### src/rtl/gate_sweep_pkg.sv
// Shared types and constants for the gate sweep controller.
// The optional stop-on-fail behaviour is controlled by GATE_SWEEP_STOP_ON_FAIL_EN (see top).
package gate_sweep_pkg;

    typedef enum logic [1:0] {
        StIdle   = 2'd0,
        StSettle = 2'd1,
        StSample = 2'd2,
        StFinish = 2'd3
    } state_e;

    localparam int unsigned CNT_W = 8;

    function automatic int unsigned nv_of(input int unsigned num_in);
        return 32'd1 << num_in;
    endfunction

endpackage

### src/rtl/gate_sweep_settle_cnt.sv
// Settle-time counter: clears to zero, counts while enabled, and flags the
// final settle cycle (count == SETTLE_CYCLES-1).
module gate_sweep_settle_cnt
    import gate_sweep_pkg::*;
#(
    parameter int unsigned SETTLE_CYCLES = 2
) (
    input  logic clk,
    input  logic rst_n,
    input  logic clr,
    input  logic en,
    output logic tc
);

    localparam logic [CNT_W-1:0] TcVal = CNT_W'(SETTLE_CYCLES - 1);

    logic [CNT_W-1:0] cnt_q;

    always_ff @(posedge clk or negedge rst_n) begin
        if (!rst_n) begin
            cnt_q <= '0;
        end else if (clr) begin
            cnt_q <= '0;
        end else if (en) begin
            cnt_q <= cnt_q + 1'b1;
        end
    end

    assign tc = (cnt_q == TcVal);

endmodule

### src/rtl/gate_sweep_ctrl.sv
// Exhaustive sweep of an external NUM_IN-input gate against an expected truth table.
// Define GATE_SWEEP_STOP_ON_FAIL_EN to end the sweep at the first mismatching vector.
module gate_sweep_ctrl
    import gate_sweep_pkg::*;
#(
    parameter int unsigned NUM_IN        = 2,
    parameter int unsigned SETTLE_CYCLES = 2,
    localparam int unsigned NV           = nv_of(NUM_IN)
) (
    input  logic              clk,
    input  logic              rst_n,
    input  logic              start,
    input  logic [NV-1:0]     tt_exp,
    output logic [NUM_IN-1:0] gate_in,
    input  logic              gate_out,
    output logic              busy,
    output logic              done,
    output logic              pass,
    output logic [NV-1:0]     captured,
    output logic [NV-1:0]     fail_mask
);

`ifdef GATE_SWEEP_STOP_ON_FAIL_EN
    localparam bit StopOnFail = 1'b1;
`else
    localparam bit StopOnFail = 1'b0;
`endif

    // One extra index bit so the last-vector compare never wraps.
    localparam logic [NUM_IN:0] LastIdx = (NUM_IN + 1)'(NV - 1);

    state_e            state_q, state_d;
    logic [NUM_IN:0]   idx_q, idx_d;
    logic [NV-1:0]     tt_q, tt_d;
    logic [NV-1:0]     cap_q, cap_d;
    logic [NV-1:0]     fm_q, fm_d;
    logic              busy_q, busy_d;
    logic              done_q, done_d;
    logic              pass_q, pass_d;
    logic              cnt_clr, cnt_en, cnt_tc;
    logic              mismatch;

    gate_sweep_settle_cnt #(
        .SETTLE_CYCLES(SETTLE_CYCLES)
    ) u_settle_cnt (
        .clk  (clk),
        .rst_n(rst_n),
        .clr  (cnt_clr),
        .en   (cnt_en),
        .tc   (cnt_tc)
    );

    always_comb begin
        state_d  = state_q;
        idx_d    = idx_q;
        tt_d     = tt_q;
        cap_d    = cap_q;
        fm_d     = fm_q;
        busy_d   = busy_q;
        done_d   = 1'b0;
        pass_d   = pass_q;
        cnt_clr  = 1'b0;
        cnt_en   = 1'b0;
        mismatch = gate_out ^ tt_q[idx_q[NUM_IN-1:0]];

        unique case (state_q)
            StIdle: begin
                if (start) begin
                    tt_d    = tt_exp;
                    cap_d   = '0;
                    fm_d    = '0;
                    pass_d  = 1'b0;
                    idx_d   = '0;
                    cnt_clr = 1'b1;
                    busy_d  = 1'b1;
                    state_d = StSettle;
                end
            end
            StSettle: begin
                cnt_en = 1'b1;
                if (cnt_tc) begin
                    state_d = StSample;
                end
            end
            StSample: begin
                cap_d[idx_q[NUM_IN-1:0]] = gate_out;
                fm_d[idx_q[NUM_IN-1:0]]  = mismatch;
                if ((idx_q == LastIdx) || (StopOnFail && mismatch)) begin
                    // PASS must reflect the vector sampled on this same edge.
                    done_d  = 1'b1;
                    pass_d  = ~|fm_d;
                    state_d = StFinish;
                end else begin
                    idx_d   = idx_q + 1'b1;
                    cnt_clr = 1'b1;
                    state_d = StSettle;
                end
            end
            StFinish: begin
                busy_d  = 1'b0;
                state_d = StIdle;
            end
            default: state_d = StIdle;
        endcase
    end

    always_ff @(posedge clk or negedge rst_n) begin
        if (!rst_n) begin
            state_q <= StIdle;
            idx_q   <= '0;
            tt_q    <= '0;
            cap_q   <= '0;
            fm_q    <= '0;
            busy_q  <= 1'b0;
            done_q  <= 1'b0;
            pass_q  <= 1'b0;
        end else begin
            state_q <= state_d;
            idx_q   <= idx_d;
            tt_q    <= tt_d;
            cap_q   <= cap_d;
            fm_q    <= fm_d;
            busy_q  <= busy_d;
            done_q  <= done_d;
            pass_q  <= pass_d;
        end
    end

    assign gate_in   = idx_q[NUM_IN-1:0];
    assign busy      = busy_q;
    assign done      = done_q;
    assign pass      = pass_q;
    assign captured  = cap_q;
    assign fail_mask = fm_q;

endmodule

### config.mk
export PLATFORM = ihp-sg13g2
export DESIGN_NAME = gate_sweep_ctrl
export DESIGN_NICKNAME = d
export VERILOG_FILES = /design/src/rtl/gate_sweep_pkg.sv /design/src/rtl/gate_sweep_settle_cnt.sv /design/src/rtl/gate_sweep_ctrl.sv
export SDC_FILE = /design/constraint.sdc
export NUM_CORES = 1
export LEC_CHECK = 0
export BUFFER_PORTS_ARGS = -buffer_cell sg13g2_buf_2
export CORE_MARGIN = 18
export CORE_UTILIZATION = 51
export CTS_CLUSTER_SIZE = 8
export DETAILED_ROUTE_END_ITERATION = 12
export GPL_TIMING_DRIVEN = 0
export PLACE_DENSITY = 0.77
export SYNTH_ARGS = -nofsm -noshare
export SYNTH_HDL_FRONTEND = slang
export SYNTH_SLANG_ARGS = --single-unit
export TNS_END_PERCENT = 10
### constraint.sdc
create_clock -name clk -period 0.8 [get_ports clk]
set_input_delay 0.04 -clock clk [delete_from_list [all_inputs] [get_ports clk]]
set_output_delay 0.04 -clock clk [all_outputs]
set_load 0.02 [all_outputs]
# ---- Word-level counts from Yosys, hierarchy flattened
# Cells that the tools add are included.
dict set report totals {
  ram_bits 0
  mem_count 0
  inputBits 8
  register_bits 28
  wordCells 65
  latch_bits 0
  rom_bits 0
}
dict set report op_classes {
  n_div 0
  n_addsub 2
  n_reduce_logical 13
  n_mux 29
  bitwise_logic 1
  n_mul 0
  n_lt_le_gt_ge 2
  eq_ne 9
  shifts 0
}
# cell count
set op_table {}
lappend op_table {{8-bit 2-to-1 mux} 2}
lappend op_table {{4-bit case mux with 2 select lines} 2}
lappend op_table {{1-bit 2-to-1 mux} 10}
lappend op_table {{8-bit by 1-bit adder with 8-bit output (second input constant)} 1}
lappend op_table {{4-bit bitwise mux} 2}
lappend op_table {{8-bit by 1-bit == test with 1-bit output (second input constant)} 1}
lappend op_table {{2-bit != test (second input constant)} 4}
lappend op_table {{2-bit case mux with 4 select lines} 1}
lappend op_table {{2-bit AND reduction} 4}
lappend op_table {{2-bit 2-to-1 mux} 3}
lappend op_table {{3-bit 2-to-1 mux} 2}
lappend op_table {{1-bit case mux with 2 select lines} 3}
lappend op_table {{3-bit case mux with 2 select lines} 1}
lappend op_table {{3-bit AND reduction} 2}
lappend op_table {{2-bit nonzero test} 3}
lappend op_table {{2-bit == test (second input constant)} 2}
lappend op_table {{4-bit 2-to-1 mux} 1}
lappend op_table {{4-bit OR reduction} 1}
lappend op_table {{3-bit by 1-bit adder with 3-bit output (second input constant)} 1}
lappend op_table {{3-bit by 2-bit == test with 1-bit output (second input constant)} 1}
lappend op_table {{2-bit by 3-bit less-than comparator with 1-bit output (second input constant)} 1}
lappend op_table {{1-bit binary-select mux with 2-bit select} 1}
lappend op_table {{1-bit demux with 2-bit select} 1}
lappend op_table {{2-bit by 1-bit == test with 1-bit output (second input constant)} 1}
lappend op_table {{other kinds (5)} 5}

# ---- Longest topological paths before layout
# Gate-level depths: netlist of run 1.
dict set report depth {
  word_depth 9
  mapped_depth 6
  mapped_depth_nobuf 4
}

# ---- By module
# Synthesis of run 1 repeated with hierarchy kept, for this count alone.
dict set report hier_totals {
  cells_unflattened 131
  area_unflattened_um2 2447.6
}
# module area_each_um2 instances cells_per_inst
set modules_own_cells {}
lappend modules_own_cells {gate_sweep_ctrl 1736.4 1 92}
lappend modules_own_cells {gate_sweep_settle_cnt 711.2 1 39}

# ---- Worst setup path after synthesis of run 1
# Ideal clock, no wire load.
dict set report synth_timing {
  path_kind {flip-flop to flip-flop}
  from {register idx_q[0]}
  to {register u_settle_cnt.cnt_q[4]}
  t_arrival_ps 731
  required_time_ps 681
  path_buffers 2
  stages_incl_launch_ff 7
  path_slack_ps -50
  synth_period_minus_slack_ps 850
  path_cell_list {dfrbpq_1 buf_8 and2_1 a221oi_1 buf_2 nor3_1 a21o_1}
}
dict set report synth_between {
  elab_chain_len 4
  elab_cells_between_ends 5
  cone_classes {eq/ne (1); mux (3); reduce/logical (1)}
}
# item line
set synth_lines {}
lappend synth_lines {{from (decl)} gate_sweep_ctrl.sv:33} ;# logic [NUM_IN:0] idx_q, idx_d;
lappend synth_lines {{from (signal assigned)} gate_sweep_ctrl.sv:119} ;# idx_q <= idx_d;
lappend synth_lines {{3-bit by 2-bit == test with 1-bit output *} gate_sweep_ctrl.sv:88} ;# if ((idx_q == LastIdx) || (StopOnFail && mismatch)) begin
lappend synth_lines {{1-bit 2-to-1 mux *} gate_sweep_ctrl.sv:88}
lappend synth_lines {{1-bit case mux with 2 select lines *} gate_sweep_ctrl.sv:66} ;# unique case (state_q)
lappend synth_lines {{8-bit 2-to-1 mux or 2-bit nonzero test (tied branches)} n/a}
lappend synth_lines {{to (signal assigned)} gate_sweep_settle_cnt.sv:25} ;# cnt_q <= cnt_q + 1'b1;
lappend synth_lines {{to (decl)} gate_sweep_settle_cnt.sv:17} ;# logic [CNT_W-1:0] cnt_q;
# Every way passes the cells marked *; elsewhere a longest branch is shown, timed or not.
# A chain may end at the register's enable or synchronous reset.

# ---- Worst setup path after layout of run 1
# Same ends and word-level chain as after synthesis.

==> impl_metrics.env, run 1 <==
export IMPL_gr_total_overflow=0
export IMPL_critPathTopFamily="buffers and inverters"
export IMPL_grt_pass1_wl_um=8240
export IMPL_whs_path_depth=2
export IMPL_clock_root_buffer="buf_4"
export IMPL_crit_arrival_ns=1.09
export IMPL_ys_seq_area_share_pct=52.8
export IMPL_drv_cap=0
export IMPL_slew_headroom_pct=90.7
export IMPL_syn2layout_area_growth_pct=24.3
export IMPL_cp_num_buf_inv=3
export IMPL_routed_wl_um=5020
export IMPL_grt_max_degree=9
export IMPL_use_metal3_pct=9.12
export IMPL_synth_top_area_cell="dfrbpq_1"
export IMPL_gr_usage_metal2_pct=19.1
export IMPL_clockBufferDepth=2
export IMPL_dp_final_hpwl_um=3540
export IMPL_slew_viol_final=0
export IMPL_metal2_length_um=2860
export IMPL_antenna_found_initial=0
export IMPL_fp_dieArea_sq_um=11500
export IMPL_path_common_cell="buf_8"
export IMPL_power_density_nw_per_um2=778
export IMPL_tap_cells=0
export IMPL_wl_metal3_um=2000
export IMPL_crit_path_end_kind="flop"
export IMPL_clk_pin_slew_worst_paths_ns=0.05
export IMPL_drive_gt1_share_pct=30.9
export IMPL_hp_class="primary input to flop"
export IMPL_cts_sinks=28
export IMPL_synth_cells=146
export IMPL_peakVddDrop_mv=5.77
export IMPL_path_cells="buf_8 > and2_1 > a221oi_1 > buf_2 > buf_8 > nor3_2 > a21o_1"
export IMPL_detail_route_wl_per_cell_um=25.9
export IMPL_cts_tree="built"
export IMPL_viasPerCell=6.29
export IMPL_grt_pass1_vias=1278
export IMPL_first_pass_iters=4
export IMPL_htree_levels=2
export IMPL_cp_depth=7
export IMPL_rsz0062_at_grt="yes"
export IMPL_fin_crit_sh_pct=126
export IMPL_portBuffers=20
export IMPL_fin_crit_ns=1.01
export IMPL_die_height_um=107
export IMPL_final_antenna_net_count=0
export IMPL_hold_viol_final=0
export IMPL_wl_metal4_um=170
export IMPL_drv_fanout=0
export IMPL_finalWorstSetupSlack_ns=-0.207
export IMPL_synth_top_area_share_pct=52.8
export IMPL_cp_required_ns=0.89
export IMPL_start_util_pct=53.8
export IMPL_worst_slew_pin_slew_ns=0.233
export IMPL_clock_latency_ns=0.20
export IMPL_fin_nets=201
export IMPL_metal4_usage_pct=0
export IMPL_criticalPathCategory="flop to flop"
export IMPL_p_leak_nw=124
export IMPL_setup_violations=25
export IMPL_grt_total_usage_pct=6.75
export IMPL_skew_ns=0.00586
export IMPL_antenna_diode_count=0
export IMPL_syn_area_sq_um=2600
export IMPL_reg2reg_depth=7
export IMPL_syn_num_nets=154
export IMPL_p_total_mw=2.52
export IMPL_whs_ns=0.0309
export IMPL_cts_hold_buffers=0
export IMPL_ys_types=27
export IMPL_violations="negative setup slack"
export IMPL_numCtsBuffers=5
export IMPL_final_util_pct=66.9
export IMPL_drc=0
export IMPL_gp_congestion=0.471
export IMPL_cp_slowest_cell="dfrbpq_2"
export IMPL_status="complete, but fails checks"
export IMPL_top_usage_layer="Metal2"
export IMPL_postSynthAreaPerCell_sq_um=17.8
export IMPL_die_w_um=107
export IMPL_max_freq_mhz=993
export IMPL_coreArea_sq_um=4830
export IMPL_rows=18
export IMPL_ys_ff_latch=28
export IMPL_drt_iter0_drc=122
export IMPL_yosys_warnings=1
export IMPL_max_stage_delay_ns=0.20
export IMPL_ios=21
export IMPL_routed_via_count=1220
export IMPL_synth_area_leaders="dfrbpq_1, mux2_1, o21ai_1, nand2_1, nand3b_1"
export IMPL_critPathLaunchType="flop"
export IMPL_path_max_fanout=7
## layout make-up
cell class                      instances  area [sq um]
Multi-Input combinational cell        102          1160
Sequential cell                        28          1380
Clock buffer                            8          94.3
Timing Repair Buffer                   41           461
Buffer                                  6          79.8
Fill cell                             233          1600
Inverter                                9          50.8
## state kept, by name, summed over array words and instances, names as in the netlist, 2 cells and up
| signal | count |
|---|---|
| captured | 4 |
| fail_mask | 4 |
| u_settle_cnt.cnt_q | 8 |
| idx_q | 3 |
| state_q | 2 |
| tt_q | 4 |
## cell usage in the layout, fill, tap and decap left out, drive strengths merged, types with 4 or more instances in the layout
| cell type | count |
|---|---|
| nand3b | 6 |
| nor3 | 5 |
| mux2 | 11 |
| o21ai | 15 |
| nor2 | 11 |
| dfrbpq | 28 |
| a21oi | 4 |
| nand2 | 14 |
| nor2b | 8 |
| inv | 9 |
| nand2b | 7 |
| buf | 55 |
## metal layers
metal / up-vias / part of all wire, %
Metal2: 566 / 57
Metal5: - / 0
Metal3: 40 / 40
Metal1: 614 / -
Metal4: 0 / 3.4
## Yosys cell counts
cell,instances
nor2_1,10
a21oi_1,4
nor3_2,1
buf_1,2
mux2_1,11
or4_1,1
nor4_1,3
or3_1,1
xnor2_1,3
dfrbpq_1,28
nand2b_1,5
buf_8,2
nor3_1,4
xor2_1,2
nor2b_1,8
nor2_2,1
nand3_1,2
a21o_1,3
inv_1,9
nand2_1,14
buf_2,3
nand2b_2,2
a221oi_1,2
a22oi_1,2
and2_1,2
o21ai_1,15
nand3b_1,6
## repair_timing
action                                  4_1_cts  5_1_grt
gates resized for setup                      25       15
endpoints found under the setup margin       28       28
pin swaps                                     7        7
gates cloned                                  0        0
setup buffers                                 7        4
## report_power, final
| group | internal (mW) | switching [mW] | total, mW |
|---|---|---|---|
| Clock | 0.273 | 0.288 | 0.562 |
| Combinational | 0.0435 | 0.0511 | 0.0946 |
| Sequential | 1.85 | 0.0120 | 1.86 |
| Total | 2.16 | 0.352 | 2.52 |
## metrics by stage
step | cells | cell area, sq um | TNS (ns) | worst slack, ns
after floorplan | 146 | 2600 | -0.356 | -0.0449
after global placement | 166 | 2780 | -1.94 | -0.126
after detailed placement | 177 | 2860 | -8.25 | -0.451
after CTS | 192 | 3170 | -3.84 | -0.247
after global routing | 194 | 3230 | -4.52 | -0.244
final | 194 | 3230 | -3.13 | -0.207
## path summary, 6_finish.rpt
kind | slack [ns] | start | endpoint
min in group asynchronous | 0.29 | rst_n | busy
setup reg to reg | -0.21 | idx_q[0] | u_settle_cnt.cnt_q[4]
setup / recovery | -0.21 | idx_q[0] | u_settle_cnt.cnt_q[4]
hold reg to reg | 0.33 | idx_q[2] | idx_q[2]
hold / removal | 0.03 | tt_exp[1] | tt_q[1]
max in group asynchronous | 0.39 | rst_n | fail_mask[2]
## logic make-up (layout without fill, tap and decap cells)
| logic type | Yosys count | count (layout) | synth area share, % |
|---|---|---|---|
| AO/OA/AOI/OAI | 26 | 26 | 10.0 |
| XOR/XNOR | 5 | 5 | 2.79 |
| buffers and inverters | 16 | 64 | 5.30 |
| flip-flops | 28 | 28 | 52.8 |
| multiplexers | 11 | 11 | 7.68 |
| AND/OR/NAND/NOR | 60 | 60 | 21.4 |
Power figures use the tool's default switching activity.
==> run 2: changes to the inputs <==
--- a/config.mk
+++ b/config.mk
@@ -12,6 +12,8 @@
 export DETAILED_ROUTE_END_ITERATION = 12
 export GPL_TIMING_DRIVEN = 0
 export PLACE_DENSITY = 0.77
+export REMOVE_ABC_BUFFERS = 1
+export SKIP_CTS_REPAIR_TIMING = 1
 export SYNTH_ARGS = -nofsm -noshare
 export SYNTH_HDL_FRONTEND = slang
 export SYNTH_SLANG_ARGS = --single-unit
==> run 2 against run 1 <==
The flow still finishes with violations (negative setup slack); clock skew rose by 0.0014 ns; first-iteration DRC count is 17% lower; clock-buffer cell count is 3 lower; global-route usage down 0.80 points; core utilization shrank 2.2 points; fmax rose by 0.53%; highest routed layer is now Metal5; power decreased by 1.6%; via count grew 1.7%; critical endpoint is now u_settle_cnt.cnt_q[5]; cell count is 3.1% lower; sequential power barely moved; sequential share of layout area is 1.5 points higher.
==> impl_metrics.env, run 2 (synthesis results as in run 1) <==
export IMPL_routed_wl_um=5150
export IMPL_violations="negative setup slack"
export IMPL_routed_via_count=1241
export IMPL_first_pass_iters=4
export IMPL_cts_sinks=28
export IMPL_post_dp_cell_area_sq_um=2790
export IMPL_critPathTopFamily="simple AND/OR/NAND/NOR gates"
export IMPL_worstHoldEndpoint="tt_q[2]"
export IMPL_drt_iter0_drc=101
export IMPL_grt_max_degree=9
export IMPL_tap_cells=0
export IMPL_p_leak_nw=126
export IMPL_finalWorstSetupSlack_ns=-0.202
export IMPL_clockPowerShare_pct=21.0
export IMPL_viasPerCell=6.60
export IMPL_clock_latency_ns=0.20
export IMPL_r2r_end="u_settle_cnt.cnt_q[5]"
export IMPL_nFillCells=250
export IMPL_htree_levels=2
export IMPL_clockBufferDepth=2
export IMPL_max_stage_delay_ns=0.21
export IMPL_criticalPathCategory="flop to flop"
export IMPL_fp_dieArea_sq_um=11500
export IMPL_drc=0
export IMPL_cp_required_ns=0.88
export IMPL_grt_pass1_vias=1166
export IMPL_whs_path_depth=2
export IMPL_ios=21
export IMPL_fin_nets=198
export IMPL_setup_violations=24
export IMPL_drv_cap=0
export IMPL_path_max_fanout=7
export IMPL_hold_viol_final=0
export IMPL_internal_power_mw=2.12
export IMPL_postLayoutCellArea_sq_um=3120
export IMPL_slew_viol_final=0
export IMPL_power_density_nw_per_um2=793
export IMPL_reg2reg_depth=6
export IMPL_combPwrFrac_pct=3.9
export IMPL_hold_path_startpoint="tt_exp[2]"
export IMPL_die_w_um=107
export IMPL_fin_crit_sh_pct=125
export IMPL_gp_congestion=0.458
export IMPL_grt_pass1_wl_um=7400
export IMPL_seqPwrFrac_pct=75.1
export IMPL_status="complete, but fails checks"
export IMPL_skew_ns=0.00724
export IMPL_drive_gt1_share_pct=30.9
export IMPL_r2r_start="state_q[1]"
export IMPL_p_sw_share_pct=14.3
export IMPL_fin_crit_ns=1.00
export IMPL_dp_final_hpwl_um=3500
export IMPL_clock_root_buffer="buf_4"
export IMPL_numCtsBuffers=5
export IMPL_reg2reg_slack_ns=-0.20
export IMPL_slew_headroom_pct=89.7
export IMPL_drv_fanout=0
export IMPL_largest_reg_flops=8
export IMPL_clk_pin_slew_worst_paths_ns=0.05
export IMPL_coreArea_sq_um=4830
export IMPL_antenna_diode_count=0
export IMPL_path_cells="buf_8 > nand3b_1 > nor3_2 > buf_1 > xnor2_1 > nor2_1"
export IMPL_hp_class="primary input to flop"
export IMPL_peakVddDrop_mv=7.57
export IMPL_final_util_pct=64.6
export IMPL_cts_tree="built"
export IMPL_layout_common_cells="dfrbpq_1, buf_2, o21ai_1, buf_1, nand2_1"
export IMPL_max_freq_mhz=998
export IMPL_gr_total_overflow=0
export IMPL_antenna_found_initial=0
export IMPL_detail_route_wl_per_cell_um=27.4
export IMPL_crit_arrival_ns=1.08
export IMPL_die_height_um=107
export IMPL_cp_num_buf_inv=2
export IMPL_rows=18
export IMPL_syn2layout_area_growth_pct=20.2
export IMPL_critPathLaunchType="flop"
export IMPL_cp_slowest_cell="dfrbpq_2"
export IMPL_final_antenna_net_count=0
export IMPL_portBuffers=20
export IMPL_start_util_pct=53.8
export IMPL_largest_register="u_settle_cnt.cnt_q"
export IMPL_rsz0062_at_grt="yes"
export IMPL_worst_slew_pin_slew_ns=0.257
export IMPL_crit_path_end_kind="flop"
export IMPL_p_switching_mw=0.354
export IMPL_grt_total_usage_pct=5.94
==> run 2: power by group through the flow <==
stage	registers, mW	logic (mW)	clock network [mW]
after floorplan	1.88	0.0320	0
after global placement	1.88	0.0840	0
after detailed placement	1.88	0.0926	0
after CTS	1.86	0.0932	0.523
after global routing	1.86	0.104	0.577
final	1.86	0.0964	0.520
==> run 2: worst max path at each step <==
| stage | startpoint | endpoint | cells past startpoint |
|---|---|---|---|
| detailed placement | state_q[1] | u_settle_cnt.cnt_q[6] | 6 |
| finish | state_q[1] | u_settle_cnt.cnt_q[5] | 6 |
| floorplan | state_q[1] | u_settle_cnt.cnt_q[4] | 4 |
| global placement | state_q[1] | u_settle_cnt.cnt_q[4] | 4 |
| CTS | state_q[1] | u_settle_cnt.cnt_q[6] | 6 |
| global route | state_q[1] | u_settle_cnt.cnt_q[4] | 6 |
==> run 2: final cells by class <==
class                      instances  area (sq um)  share of cell area [%]
clock buffer                       5          72.6                    2.32
timing repair buffer              44           455                    14.6
inverter                           9          50.8                    1.63
sequential                        28          1380                    44.3
multi-input combinational        102          1160                    37.2
==> run 2: routing by layer <==
layer	vias to the layer above	global-route usage, %	wire, um	share of wire (%)
Metal1	607	-	-	-
Metal2	585	15.9	2850	55
Metal3	47	8.76	2090	41
Metal4	2	0	192	3.7
Metal5	-	0	10	0.19
==> run 2: stage by stage <==
stage               setup slack (ns)  hold slack (ns)  power (mW)  instances  setup TNS (ns)
floorplan                     -0.268            0.136        1.91        139           -2.82
global placement              -0.552            0.232        1.96        159           -6.94
detailed placement            -0.413            0.235        1.97        172           -6.85
CTS                           -0.420           0.0324        2.47        177           -7.29
global route                  -0.265           0.0151        2.54        188           -4.01
finish                        -0.202           0.0340        2.48        188           -2.85
==> run 2: worst register-to-register path, stage by stage (launching register included) <==
cell	delay [ns]
dfrbpq_2	0.21
buf_8	0.09
nand3b_1	0.19
nor3_2	0.17
buf_1	0.11
xnor2_1	0.06
nor2_1	0.06
==> run 3: changes to the inputs <==
--- a/config.mk
+++ b/config.mk
@@ -6,7 +6,6 @@
 export NUM_CORES = 1
 export LEC_CHECK = 0
 export BUFFER_PORTS_ARGS = -buffer_cell sg13g2_buf_2
-export CORE_MARGIN = 18
 export CORE_UTILIZATION = 51
 export CTS_CLUSTER_SIZE = 8
 export DETAILED_ROUTE_END_ITERATION = 12
==> run 3 against run 2 <==
Flip-flop and latch count is the same; sequential share of layout area grew 0.24 points; the flow still finishes with violations (negative setup slack); core utilization shrank 0.60 points; combinational power shrank 5.3%; critical path type unchanged.
==> impl_metrics.env, run 3 (synthesis results as in run 1) <==
export IMPL_numCtsBuffers=5
export IMPL_die_w_um=106
export IMPL_postLayoutCellArea_sq_um=3100
export IMPL_peakVddDrop_mv=9.13
export IMPL_internal_power_mw=2.12
export IMPL_dp_final_hpwl_um=3400
export IMPL_rows=18
export IMPL_antenna_diode_count=0
export IMPL_max_freq_mhz=980
export IMPL_start_util_pct=53.8
export IMPL_hp_class="primary input to flop"
export IMPL_cp_required_ns=0.89
export IMPL_slew_viol_final=0
export IMPL_clock_latency_ns=0.20
export IMPL_fin_crit_ns=1.02
export IMPL_grt_total_usage_pct=6.30
export IMPL_nFillCells=235
export IMPL_combPwrFrac_pct=3.7
export IMPL_p_switching_mw=0.352
export IMPL_dpl_cell_count=172
export IMPL_cts_sinks=28
export IMPL_drv_fanout=0
export IMPL_post_dp_cell_area_sq_um=2790
export IMPL_drive_gt1_share_pct=25.9
export IMPL_grt_pass1_vias=1168
export IMPL_viasPerCell=6.30
export IMPL_critPathLaunchType="flop"
export IMPL_coreArea_sq_um=4830
export IMPL_largest_reg_flops=8
export IMPL_whs_ns=0.0307
export IMPL_portBuffers=20
export IMPL_setup_violations=26
export IMPL_drv_cap=0
export IMPL_drt_iter0_drc=86
export IMPL_fin_crit_sh_pct=127
export IMPL_detail_route_wl_per_cell_um=26.0
export IMPL_grt_pass1_wl_um=7520
export IMPL_first_pass_iters=4
export IMPL_crit_arrival_ns=1.11
export IMPL_clockPowerShare_pct=21.2
export IMPL_largest_register="u_settle_cnt.cnt_q"
export IMPL_path_max_fanout=7
export IMPL_drc=0
export IMPL_wl_metal4_um=332
export IMPL_final_common_cell="dfrbpq_1"
export IMPL_clk_pin_slew_worst_paths_ns=0.05
export IMPL_rsz0062_at_grt="yes"
export IMPL_final_cells=189
export IMPL_syn2layout_area_growth_pct=19.1
export IMPL_p_sw_share_pct=14.3
export IMPL_fin_nets=199
export IMPL_routed_wl_um=4910
export IMPL_setup_tns_ns=-3.35
export IMPL_skew_ns=0.00622
export IMPL_violations="negative setup slack"
export IMPL_final_antenna_net_count=0
export IMPL_slew_headroom_pct=90.0
export IMPL_power_density_nw_per_um2=798
export IMPL_fp_dieArea_sq_um=11300
export IMPL_criticalPathCategory="flop to flop"
export IMPL_worst_slew_pin_slew_ns=0.251
export IMPL_metal2_length_um=2600
export IMPL_status="complete, but fails checks"
export IMPL_layout_common_cells="dfrbpq_1, buf_2, buf_1"
export IMPL_htree_levels=2
export IMPL_gp_congestion=0.458
export IMPL_seqPwrFrac_pct=75.1
export IMPL_die_height_um=106
export IMPL_finalWorstSetupSlack_ns=-0.220
export IMPL_clockBufferDepth=2
export IMPL_p_leak_nw=131
export IMPL_hold_viol_final=0
export IMPL_clock_root_buffer="buf_4"
export IMPL_grt_max_degree=9
export IMPL_crit_path_end_kind="flop"
export IMPL_wl_metal3_um=1980
export IMPL_gr_total_overflow=0
export IMPL_tap_cells=0
export IMPL_ios=21
export IMPL_routed_via_count=1191
export IMPL_p_total_mw=2.47
export IMPL_cts_tree="built"
export IMPL_antenna_found_initial=0
[run 3: power groups by stage]
stage / Clock (mW) / Combinational, mW / Sequential, mW
2_1_floorplan: 0 / 0.0320 / 1.88
3_3_place_gp: 0 / 0.0839 / 1.88
3_5_place_dp: 0 / 0.0916 / 1.88
4_1_cts: 0.532 / 0.0922 / 1.85
5_1_grt: 0.590 / 0.100 / 1.86
6_report: 0.524 / 0.0913 / 1.86
[run 3: path summary, 6_finish.rpt]
check	startpoint	slack [ns]	endpoint	depth (start not counted)
worst max-delay path	state_q[1]	-0.22	u_settle_cnt.cnt_q[6]	6
worst min-delay path	tt_exp[2]	0.03	tt_q[2]	2
worst max register to register	state_q[1]	-0.22	u_settle_cnt.cnt_q[6]	6
worst min register to register	captured[3]	0.32	captured[3]	2
max in group asynchronous	rst_n	0.23	fail_mask[3]	3
min in group asynchronous	rst_n	0.20	u_settle_cnt.cnt_q[3]	2
[run 3: worst max-delay path, stage by stage, from the launching register on]
cell and delay (ns):
dfrbpq_2 0.21, buf_8 0.09, nor2b_1 0.07, a221oi_1 0.21, buf_2 0.17, nor2_1 0.04
mux2_1 0.12
[run 3: layout make-up]
| cell class | instances | area, sq um | share of cell area [%] |
|---|---|---|---|
| flip-flops and latches | 28 | 1380 | 44.5 |
| multi-input cells | 102 | 1130 | 36.6 |
| clock buffers | 5 | 72.6 | 2.34 |
| repair buffers | 45 | 463 | 14.9 |
| inverters | 9 | 50.8 | 1.64 |
[run 3: through the flow]
stage	setup slack, ns	utilization [%]
final	-0.220	64.0
after floorplan	-0.268	-
after CTS	-0.396	59.2
after global routing	-0.268	64.0
after detailed placement	-0.367	57.7
after global placement	-0.550	55.7
[run 3: per-layer routing]
layer   part of all wire (%)  global-route usage [%]  up-vias
Metal1                     -                       -      609
Metal2                    53                    17.5      531
Metal3                    40                    8.63       51
Metal4                   6.8                   0.174        0
Metal5                     0                       0        -
